Note: the PDK is modified. The flow below ran on IHP SG13G2 with a modified .lib file, in which the cells' delays, pin capacitances and power were randomly rescaled. The results are therefore not those of the original IHP SG13G2. The other PDK files (.lef, .gds, wire RC) are unchanged.

`config.mk`:
```
export PLATFORM = ihp-sg13g2
export DESIGN_NAME = mem_arbiter
export DESIGN_NICKNAME = d
export VERILOG_FILES = /design/src/rtl/mem_arbiter_pkg.sv /design/src/rtl/mem_arbiter.sv
export SDC_FILE = /design/constraint.sdc
export NUM_CORES = 1
export LEC_CHECK = 0
export CAP_MARGIN = 20
export CELL_PAD_IN_SITES_DETAIL_PLACEMENT = 2
export CELL_PAD_IN_SITES_GLOBAL_PLACEMENT = 2
export CORE_MARGIN = 20
export CORE_UTILIZATION = 27
export DETAILED_ROUTE_END_ITERATION = 10
export DONT_BUFFER_PORTS = 1
export LIB_FILES = /design/modified/sg13g2_stdcell_typ_1p20V_25C.lib
export PLACE_DENSITY = 0.81
export SYNTH_ARGS = -nofsm -noshare
export SYNTH_HDL_FRONTEND = slang
export SYNTH_SLANG_ARGS = --single-unit
```
`constraint.sdc`:
```
create_clock -name clk -period 1.2 [get_ports clk]
set_input_delay 0.24 -clock clk [delete_from_list [all_inputs] [get_ports clk]]
set_output_delay 0.24 -clock clk [all_outputs]
set_load 0.01 [all_outputs]
```
`src/rtl/mem_arbiter_pkg.sv`:
```
`default_nettype none
// ============================================================================
//  Module      : mem_arbiter_pkg
//  Description : Shared types and defaults for the IF/DM unified-memory arbiter.
//  Revision    : 1.0 - initial release
// ============================================================================
package mem_arbiter_pkg;

    typedef enum logic [1:0] {
        RSP_NONE = 2'd0,
        RSP_IF   = 2'd1,
        RSP_DM   = 2'd2
    } rsp_owner_e;

    typedef enum logic {
        ARB_IF = 1'b0,
        ARB_DM = 1'b1
    } arb_owner_e;

    localparam int MEM_ARB_ADDR_WIDTH = 12;
    localparam int MEM_ARB_MAX_WAIT   = 4;

endpackage
`default_nettype wire

```
`src/rtl/mem_arbiter.sv`:
```
`default_nettype none
// ============================================================================
//  Module      : mem_arbiter
//  Description : Shares one single-port SRAM between instruction fetch (IF) and
//                load/store (DM); routes 1-cycle read data back to the owner.
//                Define MEM_ARB_RR_EN for round-robin, else fixed DM priority
//                with an IF starvation counter.
//  Revision    : 1.0 - initial release
// ============================================================================
module mem_arbiter
    import mem_arbiter_pkg::*;
#(
    parameter int ARCH       = 32,
    parameter int ADDR_WIDTH = MEM_ARB_ADDR_WIDTH,
    parameter int MAX_WAIT   = MEM_ARB_MAX_WAIT
) (
    input  logic                  clk,
    input  logic                  rst,

    input  logic                  if_req_in,
    input  logic [ADDR_WIDTH-1:0] if_addr_in,
    output logic                  if_gnt_out,
    output logic                  if_rvalid_out,
    output logic [ARCH-1:0]       if_rdata_out,

    input  logic                  dm_req_in,
    input  logic                  dm_we_in,
    input  logic [ARCH/8-1:0]     dm_be_in,
    input  logic [ADDR_WIDTH-1:0] dm_addr_in,
    input  logic [ARCH-1:0]       dm_wdata_in,
    output logic                  dm_gnt_out,
    output logic                  dm_rvalid_out,
    output logic [ARCH-1:0]       dm_rdata_out,

    output logic [ADDR_WIDTH-1:0] mem_addr_out,
    output logic                  mem_we_out,
    output logic [ARCH/8-1:0]     mem_be_out,
    output logic [ARCH-1:0]       mem_wdata_out,
    input  logic [ARCH-1:0]       mem_rdata_in
);

    rsp_owner_e rsp_q, rsp_d;
    arb_owner_e last_q, last_d;

    logic w_contend;
    logic w_if_pri;
    logic w_if_gnt;
    logic w_dm_gnt;

    assign w_contend = if_req_in & dm_req_in;

`ifdef MEM_ARB_RR_EN
    // Round-robin: on contention the side that did not win last time goes.
    assign w_if_pri = (last_q == ARB_DM);
`else
    localparam logic [3:0] c_max_wait = 4'(MAX_WAIT);

    logic [3:0] wait_q, wait_d;

    assign w_if_pri = (wait_q == c_max_wait);

    always_comb begin
        wait_d = wait_q;
        if (!if_req_in || w_if_gnt) begin
            wait_d = 4'd0;
        end else if (wait_q != 4'hF) begin
            wait_d = wait_q + 4'd1;
        end
    end

    always_ff @(posedge clk or posedge rst) begin
        if (rst) begin
            wait_q <= 4'd0;
        end else begin
            wait_q <= wait_d;
        end
    end
`endif

    assign w_if_gnt = if_req_in & (~dm_req_in | w_if_pri);
    assign w_dm_gnt = dm_req_in & ~w_if_gnt;

    assign if_gnt_out = w_if_gnt;
    assign dm_gnt_out = w_dm_gnt;

    always_comb begin
        mem_addr_out  = '0;
        mem_we_out    = 1'b0;
        mem_be_out    = '0;
        mem_wdata_out = '0;
        if (w_if_gnt) begin
            mem_addr_out = if_addr_in;
        end else if (w_dm_gnt) begin
            mem_addr_out = dm_addr_in;
            if (dm_we_in) begin
                mem_we_out    = 1'b1;
                mem_be_out    = dm_be_in;
                mem_wdata_out = dm_wdata_in;
            end
        end
    end

    always_comb begin
        rsp_d = RSP_NONE;
        if (w_if_gnt) begin
            rsp_d = RSP_IF;
        end else if (w_dm_gnt && !dm_we_in) begin
            rsp_d = RSP_DM;
        end
    end

    always_comb begin
        last_d = last_q;
        if (w_contend) begin
            last_d = w_if_gnt ? ARB_IF : ARB_DM;
        end
    end

    // Async reset clears the tag, so an in-flight read never surfaces.
    always_ff @(posedge clk or posedge rst) begin
        if (rst) begin
            rsp_q  <= RSP_NONE;
            last_q <= ARB_IF;
        end else begin
            rsp_q  <= rsp_d;
            last_q <= last_d;
        end
    end

    assign if_rvalid_out = (rsp_q == RSP_IF);
    assign dm_rvalid_out = (rsp_q == RSP_DM);
    assign if_rdata_out  = (rsp_q == RSP_IF) ? mem_rdata_in : '0;
    assign dm_rdata_out  = (rsp_q == RSP_DM) ? mem_rdata_in : '0;

endmodule
`default_nettype wire

```
`ihp-sg13g2_excerpts/config.mk`:
```
# From ihp-sg13g2/config.mk (excerpt)
# The design's config.mk overrides what is set with ?=.
export DONT_USE_CELLS += \
sg13g2_lgcp_1 \
sg13g2_sighold \
sg13g2_slgcp_1 \
sg13g2_dfrbp_2
export MIN_ROUTING_LAYER    ?= Metal2
export MAX_ROUTING_LAYER    ?= Metal5
```
`ihp-sg13g2_excerpts/tech.lef`:
```
# From ihp-sg13g2/lef/sg13g2_tech.lef (excerpt)
LAYER Metal1
  TYPE ROUTING ;
  DIRECTION HORIZONTAL ;
  PITCH 0.42 ;
  WIDTH 0.16 ;
END Metal1
LAYER Metal2
  TYPE ROUTING ;
  DIRECTION VERTICAL ;
  PITCH 0.48 ;
  WIDTH 0.20 ;
END Metal2
LAYER Metal3
  TYPE ROUTING ;
  DIRECTION HORIZONTAL ;
  PITCH 0.42 ;
  WIDTH 0.20 ;
END Metal3
LAYER Metal4
  TYPE ROUTING ;
  DIRECTION VERTICAL ;
  PITCH 0.48 ;
  WIDTH 0.20 ;
END Metal4
LAYER Metal5
  TYPE ROUTING ;
  DIRECTION HORIZONTAL ;
  PITCH 0.42 ;
  WIDTH 0.20 ;
END Metal5
# From ihp-sg13g2/lef/sg13g2_stdcell.lef (excerpt)
SITE CoreSite
  CLASS CORE ;
  SIZE 0.48 BY 3.78 ;
END CoreSite
```
`ihp-sg13g2_excerpts/setRC.tcl`:
```
# From ihp-sg13g2/setRC.tcl (excerpt)
# Resistance in kohm and capacitance in pF, per um of wire. Final timing uses extracted values instead.
set_layer_rc -layer Metal2 -resistance 2.53519E-03 -capacitance 1.69121E-04
set_layer_rc -layer Metal3 -resistance 1.54329E-03 -capacitance 1.82832E-04
set_layer_rc -layer Metal4 -resistance 6.31424E-04 -capacitance 1.66454E-04
set_layer_rc -layer Metal5 -resistance 6.84051E-04 -capacitance 8.57431E-05
set_wire_rc -signal -resistance 2.07259E-03 -capacitance 1.73072E-04
set_wire_rc -clock -resistance 2.48603E-03 -capacitance 1.44812E-04
```
`ihp-sg13g2_excerpts/modified/cells.lib`:
```
/* modified .lib: these are not the original PDK's values */
/* An excerpt, not the whole library; the values are the modified ones that the flow read. Cells:
   for some kinds of gate, the type with the most total area after synthesis of run 1. Some cells of
   the worst setup path after synthesis of run 1 are included. Delay tables are given for some arcs
   of that path, cut to the rows and columns near its slews and loads. The other tables are samples,
   cut to their first index points. Other cells, attributes and tables are omitted. */
/* /design/modified/sg13g2_stdcell_typ_1p20V_25C.lib (modified) */
library (sg13g2_stdcell_typ_1p20V_25C) {
  delay_model : table_lookup;
  capacitive_load_unit (1,pf);
  leakage_power_unit : "1pW";
  time_unit : "1ns";
  voltage_unit : "1V";
  nom_voltage : 1.2;
  power_lut_template (POWER_7x7ds1) {
    variable_1 : input_transition_time;
    variable_2 : total_output_net_capacitance;
  }
  lu_table_template (TIMING_DELAY_7x7ds1) {
    variable_1 : input_net_transition;
    variable_2 : total_output_net_capacitance;
  }
  power_lut_template (passive_POWER_7x1ds1) {
    variable_1 : input_transition_time;
  }
  cell (sg13g2_a21o_1) {
    area : 12.7008;
    cell_leakage_power : 79.148;
    pin (X) {
      direction : "output";
      function : "((A1*A2)+B1)";
      timing () {
        related_pin : "A1";
        timing_sense : positive_unate;
        timing_type : combinational;
        cell_rise (TIMING_DELAY_7x7ds1) {
          index_1 ("0.0186, 0.0966, 0.174");
          index_2 ("0.001, 0.0234");
          values ( \
            "0.0662303, 0.124197", \
            "0.0956473, 0.153716", \
            "0.116495, 0.175485" \
          );
        }
      }
      internal_power () {
        related_pin : "B1";
        rise_power (POWER_7x7ds1) {
          index_1 ("0.0186, 0.0966");
          index_2 ("0.001, 0.0234");
          values ( \
            "0.0100102, 0.0106767", \
            "0.00943992, 0.0100056" \
          );
        }
      }
    }
    pin (A1) {
      direction : "input";
      capacitance : 0.00260888;
    }
    pin (A2) {
      direction : "input";
      capacitance : 0.00269505;
    }
    pin (B1) {
      direction : "input";
      capacitance : 0.00252636;
    }
  }
  cell (sg13g2_and2_1) {
    area : 9.072;
    cell_leakage_power : 66.0528;
    pin (X) {
      direction : "output";
      function : "(A*B)";
      timing () {
        related_pin : "B";
        timing_sense : positive_unate;
        timing_type : combinational;
        cell_fall (TIMING_DELAY_7x7ds1) {
          index_1 ("0.0186, 0.0966");
          index_2 ("0.001, 0.0234, 0.039");
          values ( \
            "0.0503847, 0.0967313, 0.125475", \
            "0.07984, 0.127114, 0.155975" \
          );
        }
      }
      internal_power () {
        related_pin : "B";
        rise_power (POWER_7x7ds1) {
          index_1 ("0.0186, 0.0966, 0.174");
          index_2 ("0.001, 0.0234, 0.039");
          values ( \
            "0.0116016, 0.0121991, 0.0122026", \
            "0.0112355, 0.0117704, 0.0119135", \
            "0.0111689, 0.0116148, 0.0116664" \
          );
        }
      }
    }
    pin (A) {
      direction : "input";
      capacitance : 0.00292394;
    }
    pin (B) {
      direction : "input";
      capacitance : 0.00291654;
    }
  }
  cell (sg13g2_and3_1) {
    area : 12.7008;
    pin (X) {
      direction : "output";
      function : "(A*B*C)";
      timing () {
        related_pin : "C";
        timing_sense : positive_unate;
        timing_type : combinational;
        cell_fall (TIMING_DELAY_7x7ds1) {
          index_1 ("0.0186, 0.0966");
          index_2 ("0.001, 0.0234");
          values ( \
            "0.0566823, 0.104803", \
            "0.0882304, 0.13694" \
          );
        }
      }
    }
    pin (A) {
      direction : "input";
      capacitance : 0.00291608;
    }
    pin (B) {
      direction : "input";
      capacitance : 0.00289157;
    }
    pin (C) {
      direction : "input";
      capacitance : 0.00290085;
    }
  }
  cell (sg13g2_buf_16) {
    area : 45.36;
    cell_leakage_power : 734.257;
    pin (X) {
      direction : "output";
      function : "A";
      timing () {
        related_pin : "A";
        timing_sense : positive_unate;
        timing_type : combinational;
        cell_fall (TIMING_DELAY_7x7ds1) {
          index_1 ("0.0186, 0.0966");
          index_2 ("0.001, 0.3744");
          values ( \
            "0.0580731, 0.119195", \
            "0.0921444, 0.154457" \
          );
        }
      }
    }
    pin (A) {
      direction : "input";
      capacitance : 0.0163679;
    }
  }
  cell (sg13g2_buf_8) {
    area : 23.5872;
    pin (X) {
      direction : "output";
      function : "A";
      timing () {
        related_pin : "A";
        timing_sense : positive_unate;
        timing_type : combinational;
        cell_fall (TIMING_DELAY_7x7ds1) {
          index_1 ("0.0186, 0.0966, 0.174");
          index_2 ("0.001, 0.1872");
          values ( \
            "0.0579975, 0.118297", \
            "0.0921822, 0.153595", \
            "0.114942, 0.178346" \
          );
        }
      }
    }
    pin (A) {
      direction : "input";
      capacitance : 0.00822315;
    }
  }
  cell (sg13g2_dfrbpq_1) {
    area : 48.9888;
    cell_leakage_power : 219.522;
    pin (Q) {
      direction : "output";
      function : "IQ";
      timing () {
        related_pin : "CLK";
        timing_sense : non_unate;
        timing_type : rising_edge;
        cell_rise (TIMING_DELAY_7x7ds1) {
          index_1 ("0.0186, 0.0966");
          index_2 ("0.001, 0.0234, 0.039");
          values ( \
            "0.164128, 0.232634, 0.278116", \
            "0.203577, 0.272687, 0.318291" \
          );
        }
      }
    }
    pin (CLK) {
      direction : "input";
      capacitance : 0.00315744;
      internal_power () {
        rise_power (passive_POWER_7x1ds1) {
          index_1 ("0.0186, 0.0966, 0.174");
          values ( \
            "0.0157969, 0.0152445, 0.0152823" \
          );
        }
      }
    }
    pin (D) {
      direction : "input";
      capacitance : 0.00161837;
    }
    pin (RESET_B) {
      direction : "input";
      capacitance : 0.00579879;
    }
    ff (IQ,IQN) {
      clear : "RESET_B'";
      clocked_on : "CLK";
      next_state : "D";
    }
  }
  cell (sg13g2_inv_1) {
    area : 5.4432;
    cell_leakage_power : 42.8422;
    pin (Y) {
      direction : "output";
      function : "!(A)";
      timing () {
        related_pin : "A";
        timing_sense : negative_unate;
        timing_type : combinational;
        cell_rise (TIMING_DELAY_7x7ds1) {
          index_1 ("0.0186, 0.0966, 0.174");
          index_2 ("0.001, 0.0234, 0.039");
          values ( \
            "0.0261172, 0.107819, 0.162734", \
            "0.0505884, 0.161771, 0.218874", \
            "0.0628133, 0.204508, 0.268271" \
          );
        }
      }
    }
    pin (A) {
      direction : "input";
      capacitance : 0.0025807;
    }
  }
  cell (sg13g2_nand2_1) {
    area : 7.2576;
    cell_leakage_power : 53.6221;
    pin (Y) {
      direction : "output";
      function : "!(A*B)";
    }
    pin (A) {
      direction : "input";
      capacitance : 0.00308795;
    }
    pin (B) {
      direction : "input";
      capacitance : 0.00318659;
    }
  }
  cell (sg13g2_nand3_1) {
    area : 9.072;
    pin (Y) {
      direction : "output";
      function : "!(A*B*C)";
      timing () {
        related_pin : "B";
        timing_sense : negative_unate;
        timing_type : combinational;
        cell_fall (TIMING_DELAY_7x7ds1) {
          index_1 ("0.0966, 0.174, 0.3294");
          index_2 ("0.001, 0.0234");
          values ( \
            "0.0777149, 0.218604", \
            "0.0945082, 0.249519", \
            "0.117151, 0.302356" \
          );
        }
      }
    }
    pin (A) {
      direction : "input";
      capacitance : 0.00308135;
    }
    pin (B) {
      direction : "input";
      capacitance : 0.00322015;
    }
    pin (C) {
      direction : "input";
      capacitance : 0.00318771;
    }
  }
  cell (sg13g2_nor2_1) {
    area : 7.2576;
    cell_leakage_power : 42.291;
    pin (Y) {
      direction : "output";
      function : "!(A+B)";
    }
    pin (A) {
      direction : "input";
      capacitance : 0.00340556;
    }
    pin (B) {
      direction : "input";
      capacitance : 0.00326935;
    }
  }
  cell (sg13g2_nor2b_2) {
    area : 12.7008;
    pin (Y) {
      direction : "output";
      function : "!(A+!B_N)";
      timing () {
        related_pin : "B_N";
        timing_sense : positive_unate;
        timing_type : combinational;
        cell_rise (TIMING_DELAY_7x7ds1) {
          index_1 ("0.0186, 0.0966");
          index_2 ("0.001, 0.0468");
          values ( \
            "0.0934832, 0.254639", \
            "0.138735, 0.300031" \
          );
        }
      }
    }
    pin (A) {
      direction : "input";
      capacitance : 0.00635225;
    }
    pin (B_N) {
      direction : "input";
      capacitance : 0.00300213;
    }
  }
  cell (sg13g2_o21ai_1) {
    area : 9.072;
    cell_leakage_power : 60.7872;
    pin (Y) {
      direction : "output";
      function : "!((A1+A2)*B1)";
      timing () {
        related_pin : "A1";
        timing_sense : negative_unate;
        timing_type : combinational;
        cell_rise (TIMING_DELAY_7x7ds1) {
          index_1 ("0.0186, 0.0966");
          index_2 ("0.001, 0.0234");
          values ( \
            "0.0969202, 0.324259", \
            "0.138255, 0.371246" \
          );
        }
      }
    }
    pin (A1) {
      direction : "input";
      capacitance : 0.00414701;
    }
    pin (A2) {
      direction : "input";
      capacitance : 0.00410894;
    }
    pin (B1) {
      direction : "input";
      capacitance : 0.00394784;
    }
  }
}
```
# results with the modified .lib
Use of the excerpt's cells after synthesis of run 1
{"lib_cell": "and2_1", "n": 101, "total_area_um2": 916.3}
{"lib_cell": "dfrbpq_1", "n": 6, "total_area_um2": 293.9}
{"lib_cell": "a21o_1", "n": 12, "total_area_um2": 152.4}
{"lib_cell": "buf_16", "n": 3, "total_area_um2": 136.1}
{"lib_cell": "nor2_1", "n": 17, "total_area_um2": 123.4}
{"lib_cell": "nand2_1", "n": 15, "total_area_um2": 108.9}
{"lib_cell": "buf_8", "n": 2, "total_area_um2": 47.2}
{"lib_cell": "nand3_1", "n": 2, "total_area_um2": 18.1}
{"lib_cell": "o21ai_1", "n": 2, "total_area_um2": 18.1}
{"lib_cell": "inv_1", "n": 3, "total_area_um2": 16.3}
{"lib_cell": "and3_1", "n": 1, "total_area_um2": 12.7}
{"lib_cell": "nor2b_2", "n": 1, "total_area_um2": 12.7}
{"lib_cell": "types not in the excerpt (5)", "n": 21, "total_area_um2": 188.7}
{"lib_cell": "all cells", "n": 186, "total_area_um2": 2044.8}

Cell delays on the worst setup path before layout of run 1
Ideal clock, no wire load.
{"block": "synth_launch", "path_kind": "register to output", "launch_clk_at_ns": 0.0000}
{"lib_cell": "dfrbpq_1", "pins": "CLK to Q", "edges": "rise to rise", "input_transition_ns": 0.0000, "fanout": 6, "load_pF": 0.0201, "arc_delay_ns": 0.2129}
{"lib_cell": "nor2b_2", "pins": "B_N to Y", "edges": "rise to rise", "input_transition_ns": 0.0949, "fanout": 4, "load_pF": 0.0138, "arc_delay_ns": 0.1828}
{"lib_cell": "nand3_1", "pins": "B to Y", "edges": "rise to fall", "input_transition_ns": 0.1000, "fanout": 2, "load_pF": 0.0057, "arc_delay_ns": 0.1081}
{"lib_cell": "and3_1", "pins": "C to X", "edges": "fall to fall", "input_transition_ns": 0.0775, "fanout": 1, "load_pF": 0.0081, "arc_delay_ns": 0.0959}
{"lib_cell": "buf_8", "pins": "A to X", "edges": "fall to fall", "input_transition_ns": 0.0313, "fanout": 10, "load_pF": 0.0683, "arc_delay_ns": 0.0854}
{"lib_cell": "buf_16", "pins": "A to X", "edges": "fall to fall", "input_transition_ns": 0.0378, "fanout": 10, "load_pF": 0.0357, "arc_delay_ns": 0.0722}
{"lib_cell": "and2_1", "pins": "B to X", "edges": "fall to fall", "input_transition_ns": 0.0214, "fanout": 1, "load_pF": 0.0100, "arc_delay_ns": 0.0701}
{"block": "synth_capture", "t_arrival_ns": 0.8274, "required_time_ns": 0.9600, "path_slack_ns": 0.1326}

# results with the modified .lib
==> results.toml, run 1 <==
[power_and_ir_drop]
switching_power_uw = 198.1
power_frac_seq = 0.469
p_leak_nw = 243.6
ir_drop_mv = 7.795
switching_share = 0.2326
p_clk_frac = 0.187
power_density_nw_per_um2 = 371.4
p_comb_frac = 0.344
p_total_uw = 851.8
p_int_uw = 653.5

[final_layout]
final_layout_size_suffix_gt1_frac = 0.2933
final_design_area_no_fill_um2 = 2293
areaGrowthSynthToFinish_pct = 12.16
layout.area.seq_um2 = 293.9
antennaDiodeCount = 0
fillCellCount = 558
final_nets = 307
multi_input_area_um2 = 1573

[timing]
setup_ws_ns = -0.01418
relSlewSlack = 0.9040
setup_viol = 24
grt_setup_unrepaired = "true"
worst_pin_slew_ns = 0.2408
drv_slew = 0
final.setup_skew_ns = 0.0003371
drv_fanout = 0
finalHoldViolations = 0
min_period_over_period = 1.012
fmax_ghz = 0.8236
period_needed_ns = 1.214

[global_routing]
grt_start_max_net_pins = 16
grt_pass1_vias = 1266
grt-ovfl-total = 0
grt_usage = 0.07001
grt_pass1_wl_mm = 12.00
antenna_found_initial = 0

[yosys]
yosys-top-cells-count = "101 x and2_1, 17 x nor2_1, 15 x nand2_1"
yosysMostFrequentCell = "and2_1"
synth_ff_type = "dfrbpq_1"
netlist_area_um2 = 2045
synth_top_cell_area_share = 0.4481
syn-instance-count = 186
ys_top_cells_by_area = "and2_1 45%, dfrbpq_1 14%, a21o_1 7.5%, buf_16 6.7%, nor2_1 6.0%"
ys_ff_latch = 6
syn_area_per_cell_um2 = 10.99
syn_nets = 283
seq_area_frac_synth = 0.1437
synthDistinctLibCells = 17
synth_top_area_cell = "and2_1"
ys_warn_count = 1

[drt]
vias_per_cell = 5.697
totalWireLength_mm = 9.366
ant_nets = 0
wl_per_cell_um = 45.03
drc = 0
vias = 1185
first_pass_iters = 3
drt_iter0_markers = 63

[worst_hold_path]
whs_path_depth = 1
hold_class = "in -> reg"
hold_start = "dm_we_in"
holdPathEnd = "rsp_q[1]$_DFF_PP0_"

[critical_path]
endpoint_kind = "primary output"
startpoint_type = "flip-flop"
crit_fanout = 8
cp_slowest_cell = "dfrbpq_1"
slowest_delay_ns = 0.19
r2r_end = "rsp_q[0]$_DFF_PP0_"
rr_worst_depth = 4
r2r-start = "wait_q[2]$_DFFE_PP0P_"
crit_type = "reg -> out"
worstPathArrival_ns = 0.97
r2r_setup_slack_ns = 0.25
required_ns = 0.96
crit_chain = "nor2b_2 -> nand3_1 -> and3_2 -> buf_2 -> buf_8 -> and2_2"

[clock_tree]
clock_sinks = 6
clk_pin_slew_ns = 0.03
htreeDepth = 1
cts_buffer_depth = 2
clock_latency_ns = 0.14
cts_buffers = 3
cts_root_buf = "buf_4"
cts_tree = "built"

[floorplanning]
die-area_um2 = 16140
initial_utilization = 0.2846
dieWidth_um = 127.0
nWellTaps = 0
placementRows = 22
io-pin-count = 214
die_h_um = 127.0
core_area_um2 = 7185

[place]
place.gp.congestion = 0.6535
hpwlAfterDp_mm = 8.426
place_area_um2 = 1974
io_buffers = 0

[job]
max_cap_viol_count = 0

[run_status]
violations = "negative setup slack"
status = "finished with violations"
[placed cells by master (no fill, tap or decap)]
cell type,Yosys,final
and2_1,101,76
and2_2,0,25
buf_1,7,17
nand2_1,15,15
nor2_2,0,12
a21o_1,12,12
buf_2,0,8
buf_8,2,6
dfrbpq_1,6,6
nor2_1,17,5
buf_4,2,5
a21oi_1,5,4
nor2b_1,6,4
inv_1,3,3
nor2b_2,1,3
nand3_1,2,2
o21ai_1,2,2
a21oi_2,0,1
and3_2,0,1
nor3_1,1,1
[stage by stage]
step | instances | TNS (ns) | hold WS, ns | util | setup WS [ns]
after floorplan | 186 | 0 | 0.2992 | - | 0.1326
after global routing | 208 | -2.779 | 0.1745 | 0.3192 | -0.08603
after global placement | 193 | 0 | 0.3158 | 0.2747 | 0.1278
after detailed placement | 193 | 0 | 0.3159 | 0.2747 | 0.08348
after CTS | 196 | 0 | 0.1618 | 0.2833 | 0.002659
final | 208 | -0.2476 | 0.1668 | 0.3192 | -0.01418
[area by class of cell]
cell class                      count  area share
Timing Repair Buffer               33      0.1598
Sequential cell                     6      0.1282
Multi-Input combinational cell    163      0.6859
Clock buffer                        3     0.01899
Inverter                            3    0.007120
[cells by family (layout without fill, tap and decap cells)]
family                 count (synthesis)  count (layout)  share of synthesized area
AND/OR/NAND/NOR                      144             144                     0.6140
buffers and inverters                 17              39                     0.1366
AO/OA/AOI/OAI                         19              19                     0.1056
flip-flops                             6               6                     0.1437
[critical path, delay by kind of cell (launching register included)]
kind                   cells  cell delay, ns
buffers and inverters      2            0.15
and+or+nand+nor            4            0.49
DFF                        1            0.19
[flip-flops by register name (all words and copies together), names as in the netlist]
register  cells
wait_q        4
rsp_q         2
[timing repair]
| action | 4_1_cts | 5_1_grt |
|---|---|---|
| pin swaps | 3 | 19 |
| setup buffers | 0 | 11 |
| setup endpoints to repair | 66 | 53 |
| hold buffers | 0 | 0 |
| resized for setup | 8 | 50 |
[metal layers]
metal	global-route usage	part of all wire	wire, um
Metal3	0.1277	0.52	4903
Metal5	0	0	0
Metal4	0	0	0
Metal2	0.1551	0.48	4462
[power groups by stage]
| stage | Combinational, mW | Sequential, mW | Clock, mW |
|---|---|---|---|
| after floorplan | 0.226 | 0.402 | 0 |
| after global placement | 0.246 | 0.402 | 0 |
| after detailed placement | 0.251 | 0.402 | 0 |
| after CTS | 0.256 | 0.399 | 0.163 |
| after global routing | 0.315 | 0.399 | 0.174 |
| final | 0.293 | 0.399 | 0.159 |
[worst max-delay path by stage]
stage,from,to,slack (ns),depth (start not counted)
4_1_cts,wait_q[2]$_DFFE_PP0P_,mem_addr_out[8],0.003,5
6_report,wait_q[2]$_DFFE_PP0P_,mem_be_out[1],-0.01,6
3_3_place_gp,wait_q[3]$_DFFE_PP0P_,mem_wdata_out[2],0.13,5
5_1_grt,wait_q[2]$_DFFE_PP0P_,mem_be_out[1],-0.09,6
2_1_floorplan,wait_q[2]$_DFFE_PP0P_,mem_be_out[0],0.13,6
3_5_place_dp,wait_q[3]$_DFFE_PP0P_,mem_wdata_out[0],0.08,5
Note: power is estimated with default switching activity, not from simulation.
==> run 2: changes to the inputs <==
--- a/config.mk
+++ b/config.mk
@@ -8,8 +8,9 @@
 export CAP_MARGIN = 20
 export CELL_PAD_IN_SITES_DETAIL_PLACEMENT = 2
 export CELL_PAD_IN_SITES_GLOBAL_PLACEMENT = 2
-export CORE_MARGIN = 20
+export CORE_MARGIN = 22
 export CORE_UTILIZATION = 27
+export CTS_BUF_LIST = sg13g2_buf_4 sg13g2_buf_8
 export DETAILED_ROUTE_END_ITERATION = 10
 export DONT_BUFFER_PORTS = 1
 export LIB_FILES = /design/modified/sg13g2_stdcell_typ_1p20V_25C.lib
# results with the modified .lib
==> results.toml, run 2 (synthesis results as in run 1) <==
[critical_path]
crit_chain = "nor2b_2 -> nand3_1 -> and3_1 -> buf_8 -> buf_16 -> buf_16 -> buf_16 -> buf_1 -> and2_2"
cp_slowest_cell = "dfrbpq_1"
required_ns = 0.96
r2r_setup_slack_ns = 0.28
critPathMostFrequentCell = "buf_16"
endpoint_kind = "primary output"
crit_fanout = 5
startpoint_type = "flip-flop"
r2r-start = "wait_q[2]$_DFFE_PP0P_"
crit_type = "reg -> out"
slowest_delay_ns = 0.19
worstPathArrival_ns = 1.11
critPathTopFamily = "simple AND/OR/NAND/NOR gates"
crit_buf_inv = 5
cp-startpoint = "wait_q[2]$_DFFE_PP0P_"

[final_layout]
areaGrowthSynthToFinish_pct = 19.17
final_layout_size_suffix_gt1_frac = 0.2290
layout.cells.non_filler = 214
largest_reg_flops = 4
layout_commonest_cell = "and2_1"
final_design_area_no_fill_um2 = 2437
top_register = "wait_q"
largestRegisters = "wait_q: 4 flops, rsp_q: 2 flops"
antennaDiodeCount = 0
mostFrequentLayoutCells = "77 x and2_1, 24 x and2_2, 22 x buf_1"
final_nets = 313
final_util = 0.3373

[floorplanning]
placementRows = 22
core_area_um2 = 7225
die_h_um = 131.0
io-pin-count = 214
dieWidth_um = 131.0
die-area_um2 = 17170
initial_utilization = 0.2830
nWellTaps = 0

[timing]
finalHoldViolations = 0
setup_ws_ns = -0.1468
finalSetupTns_ns = -3.555
drv_fanout = 0
setup_viol = 43
drv_slew = 0
period_needed_ns = 1.347
fmax_ghz = 0.7425
min_period_over_period = 1.122
holdWs_ns = 0.1492
grt_setup_unrepaired = "true"
relSlewSlack = 0.9087
final.setup_skew_ns = 0.002299
worst_pin_slew_ns = 0.2289

[clock_tree]
clock_sinks = 6
htreeDepth = 1
cts_buffers = 3
clk_pin_slew_ns = 0.03
cts_buffer_depth = 2
cts_tree = "built"
cts_root_buf = "buf_4"
clock_latency_ns = 0.15

[drt]
first_pass_iters = 4
drc = 0
ant_nets = 0
totalWireLength_mm = 9.590
wl_per_cell_um = 44.81
vias_per_cell = 5.752
drt_iter0_markers = 75
vias = 1231

[job]
max_cap_viol_count = 0

[global_routing]
grt_usage = 0.07275
antenna_found_initial = 0
grt-ovfl-total = 0
grt_pass1_wl_mm = 13.12
grt_start_max_net_pins = 16
grt_pass1_vias = 1353

[place]
hpwlAfterDp_mm = 8.656
place_area_um2 = 2119
dp_slack_ns = -0.03260
io_buffers = 0
place.gp.congestion = 0.6440
dp_cells = 200

[run_status]
violations = "negative setup slack"
status = "finished with violations"

[worst_hold_path]
hold_class = "in -> reg"
hold_start = "dm_we_in"

[power_and_ir_drop]
p_leak_nw = 239.9
ir_drop_mv = 4.301
p_total_uw = 878.3
power_density_nw_per_um2 = 360.5
## run 2: changes by cell type in the layout (fill, tap and decap cells not counted)
cell	previous run	this run
buf_1	17	22
buf_2	8	6
and3_2	1	0
buf_4	5	4
buf_16	0	4
and2_2	25	24
nor2_1	5	16
and2_1	76	77
and3_1	0	1
nor2_2	12	1
## run 2: repair_timing
| item | CTS | global route |
|---|---|---|
| gates resized for setup | 31 | 7 |
| hold buffers | 0 | 0 |
| pin swaps | 13 | 22 |
| endpoints found under the setup margin | 58 | 57 |
| setup buffers | 7 | 7 |
## run 2: worst paths after layout
path | end | cells past startpoint
max | mem_wdata_out[29] | 9
min | rsp_q[1]$_DFF_PP0_ | 1
max reg2reg | rsp_q[0]$_DFF_PP0_ | 6
min reg2reg | wait_q[1]$_DFFE_PP0P_ | 3
max in group asynchronous | rsp_q[0]$_DFF_PP0_ | 1
min in group asynchronous | wait_q[1]$_DFFE_PP0P_ | 1
## run 2: area by class of cell
| class | instances | area (um^2) |
|---|---|---|
| fill | 556 | 4788 |
| multi-input combinational | 163 | 1531 |
| timing repair buffer | 39 | 551.6 |
| sequential | 6 | 293.9 |
| clock buffer | 3 | 43.55 |
| inverter | 3 | 16.33 |
## run 2: metal layers
layer	wire length, um	GRT usage	share of wire	vias to the layer above
Metal3	4678	0.1234	0.49	2
Metal5	0	0	0	-
Metal4	27	0	0.0028	0
Metal1	-	-	-	629
Metal2	4883	0.1734	0.51	600
## run 2: worst reg2reg max path: cells and delay by family (launching register included)
family	cells	stage delay, ns
DFF	1	0.19
AOI/OAI and AO/OA	1	0.07
and+or+nand+nor	2	0.20
buffers and inverters	3	0.33
## run 2: power breakdown
| part | internal (mW) | total, mW | switching, mW |
|---|---|---|---|
| clock | 0.108 | 0.162 | 0.0529 |
| sequential | 0.397 | 0.399 | 0.00259 |
| combinational | 0.172 | 0.318 | 0.145 |
==> run 3: changes to the inputs <==
--- a/config.mk
+++ b/config.mk
@@ -6,15 +6,13 @@
 export NUM_CORES = 1
 export LEC_CHECK = 0
 export CAP_MARGIN = 20
-export CELL_PAD_IN_SITES_DETAIL_PLACEMENT = 2
-export CELL_PAD_IN_SITES_GLOBAL_PLACEMENT = 2
 export CORE_MARGIN = 22
-export CORE_UTILIZATION = 27
+export CORE_UTILIZATION = 40
 export CTS_BUF_LIST = sg13g2_buf_4 sg13g2_buf_8
 export DETAILED_ROUTE_END_ITERATION = 10
 export DONT_BUFFER_PORTS = 1
 export LIB_FILES = /design/modified/sg13g2_stdcell_typ_1p20V_25C.lib
-export PLACE_DENSITY = 0.81
+export PLACE_DENSITY = 0.54
 export SYNTH_ARGS = -nofsm -noshare
 export SYNTH_HDL_FRONTEND = slang
 export SYNTH_SLANG_ARGS = --single-unit
# results with the modified .lib
==> results.toml, run 3 (synthesis results as in run 1) <==
[run_status]
status = "finished, final reports clean"

[drt]
wl_per_cell_um = 41.99
drt-metal2-wl_mm = 4.174
totalWireLength_mm = 8.818
drc = 0
first_pass_iters = 4
wl_metal3_mm = 4.609
metal4RoutedLength_um = 33
drt_iter0_markers = 61
ant_nets = 0
vias = 1254
vias_per_cell = 5.971

[final_layout]
layout_commonest_cell = "and2_1"
areaGrowthSynthToFinish_pct = 15.97
top_register = "wait_q"
largest_reg_flops = 4
largestRegisters = "wait_q: 4 flops, rsp_q: 2 flops"
final_nets = 309
final_layout_size_suffix_gt1_frac = 0.2857
mostFrequentLayoutCells = "74 x and2_1, 27 x and2_2, 15 x nand2_1, 15 x nor2_1"
antennaDiodeCount = 0
fillCellCount = 301

[floorplanning]
dieWidth_um = 115.5
die-area_um2 = 13340
initial_utilization = 0.4230
io-pin-count = 214
core_area_um2 = 4834
placementRows = 18
die_h_um = 115.5
nWellTaps = 0

[power_and_ir_drop]
ir_drop_mv = 3.777
p_leak_nw = 130.1
p_total_uw = 862.8
switching_power_uw = 192.2
p_int_uw = 670.5
p_comb_frac = 0.356
switching_share = 0.2227
p_clk_frac = 0.181
power_frac_seq = 0.462
power_density_nw_per_um2 = 363.8

[critical_path]
crit_type = "reg -> out"
endpoint_kind = "primary output"
required_ns = 0.96
startpoint_type = "flip-flop"
crit_fanout = 8
worstPathArrival_ns = 0.95

[clock_tree]
cts_tree = "built"
cts_root_buf = "buf_4"
clock_latency_ns = 0.15
cts_buffers = 3
clk_pin_slew_ns = 0.03
clock_sinks = 6
htreeDepth = 1
cts_buffer_depth = 2
postCtsHoldBufs = 0

[global_routing]
grt_pass1_wl_mm = 11.70
grt_pass1_vias = 1198
grt_usage = 0.08360
grt-ovfl-total = 0
antenna_found_initial = 0
grt_start_max_net_pins = 16

[worst_hold_path]
hold_class = "in -> reg"

[timing]
grt_setup_unrepaired = "true"
holdWs_ns = 0.1526
finalHoldViolations = 0
drv_fanout = 0
worst_pin_slew_ns = 0.2184
setup_viol = 0
relSlewSlack = 0.9129
final.setup_skew_ns = 0.002123
drv_slew = 0
fmax_ghz = 0.8424
min_period_over_period = 0.9892
setup_ws_ns = 0.01295
period_needed_ns = 1.187
finalSetupTns_ns = 0

[place]
dp_slack_ns = 0.04565
place.gp.congestion = 0.7302
io_buffers = 0
hpwlAfterDp_mm = 7.981

[job]
max_cap_viol_count = 0
run 3: cell count changes in the layout (fill, tap and decap cells not counted), sizes merged:
| cell | delta |
|---|---|
| buf | -4 |
run 3: timing repair:
action,in CTS,in global routing
endpoints found under the setup margin,46,54
cloned,0,0
pin swaps,5,23
setup buffers,4,7
gates resized for setup,14,44
run 3: stage by stage:
step	instances	cell area [um^2]	util
4_1_cts	203	2139	0.4426
2_1_floorplan	186	2045	-
3_5_place_dp	196	2027	0.4193
3_3_place_gp	196	2027	0.4193
6_report	210	2371	0.4906
5_1_grt	210	2371	0.4906
run 3: final cells by class:
| class | instances | area [um^2] | area share |
|---|---|---|---|
| sequential | 6 | 295.7 | 0.1247 |
| clock buffer | 3 | 43.55 | 0.01836 |
| timing repair buffer | 35 | 479.0 | 0.2020 |
| multi-input combinational | 163 | 1537 | 0.6481 |
| inverter | 3 | 16.33 | 0.006886 |
run 3: critical path: stages (launching register included):
cell and delay (ns):
dfrbpq_1 0.19, nor2b_2 0.13, nand3_1 0.11, buf_1 0.08, and2_2 0.08, buf_8 0.08
a21o_1 0.13
run 3: worst paths after layout:
kind / cells after the start / start / endpoint / slack, ns
setup / recovery: 6 / wait_q[2]$_DFFE_PP0P_ / mem_addr_out[3] / 0.01
hold reg to reg: 2 / wait_q[3]$_DFFE_PP0P_ / wait_q[1]$_DFFE_PP0P_ / 0.37
max in group asynchronous: 1 / rst / wait_q[1]$_DFFE_PP0P_ / 0.76
min in group asynchronous: 1 / rst / wait_q[3]$_DFFE_PP0P_ / 0.42
setup reg to reg: 6 / wait_q[2]$_DFFE_PP0P_ / rsp_q[1]$_DFF_PP0_ / 0.33
hold / removal: 1 / dm_we_in / rsp_q[1]$_DFF_PP0_ / 0.15
run 3: power groups by stage:
stage	logic, mW	registers [mW]	clock network [mW]
after global routing	0.324	0.399	0.171
after CTS	0.266	0.399	0.158
final	0.307	0.399	0.157
after global placement	0.254	0.402	0
after floorplan	0.226	0.402	0
after detailed placement	0.255	0.402	0
run 3: layer usage:
layer   track usage  part of all wire  vias up
Metal5            0                 0        -
Metal4            0            0.0037        0
Metal3       0.1500              0.52       14
Metal2       0.1884              0.47      618
Metal1            -                 -      622
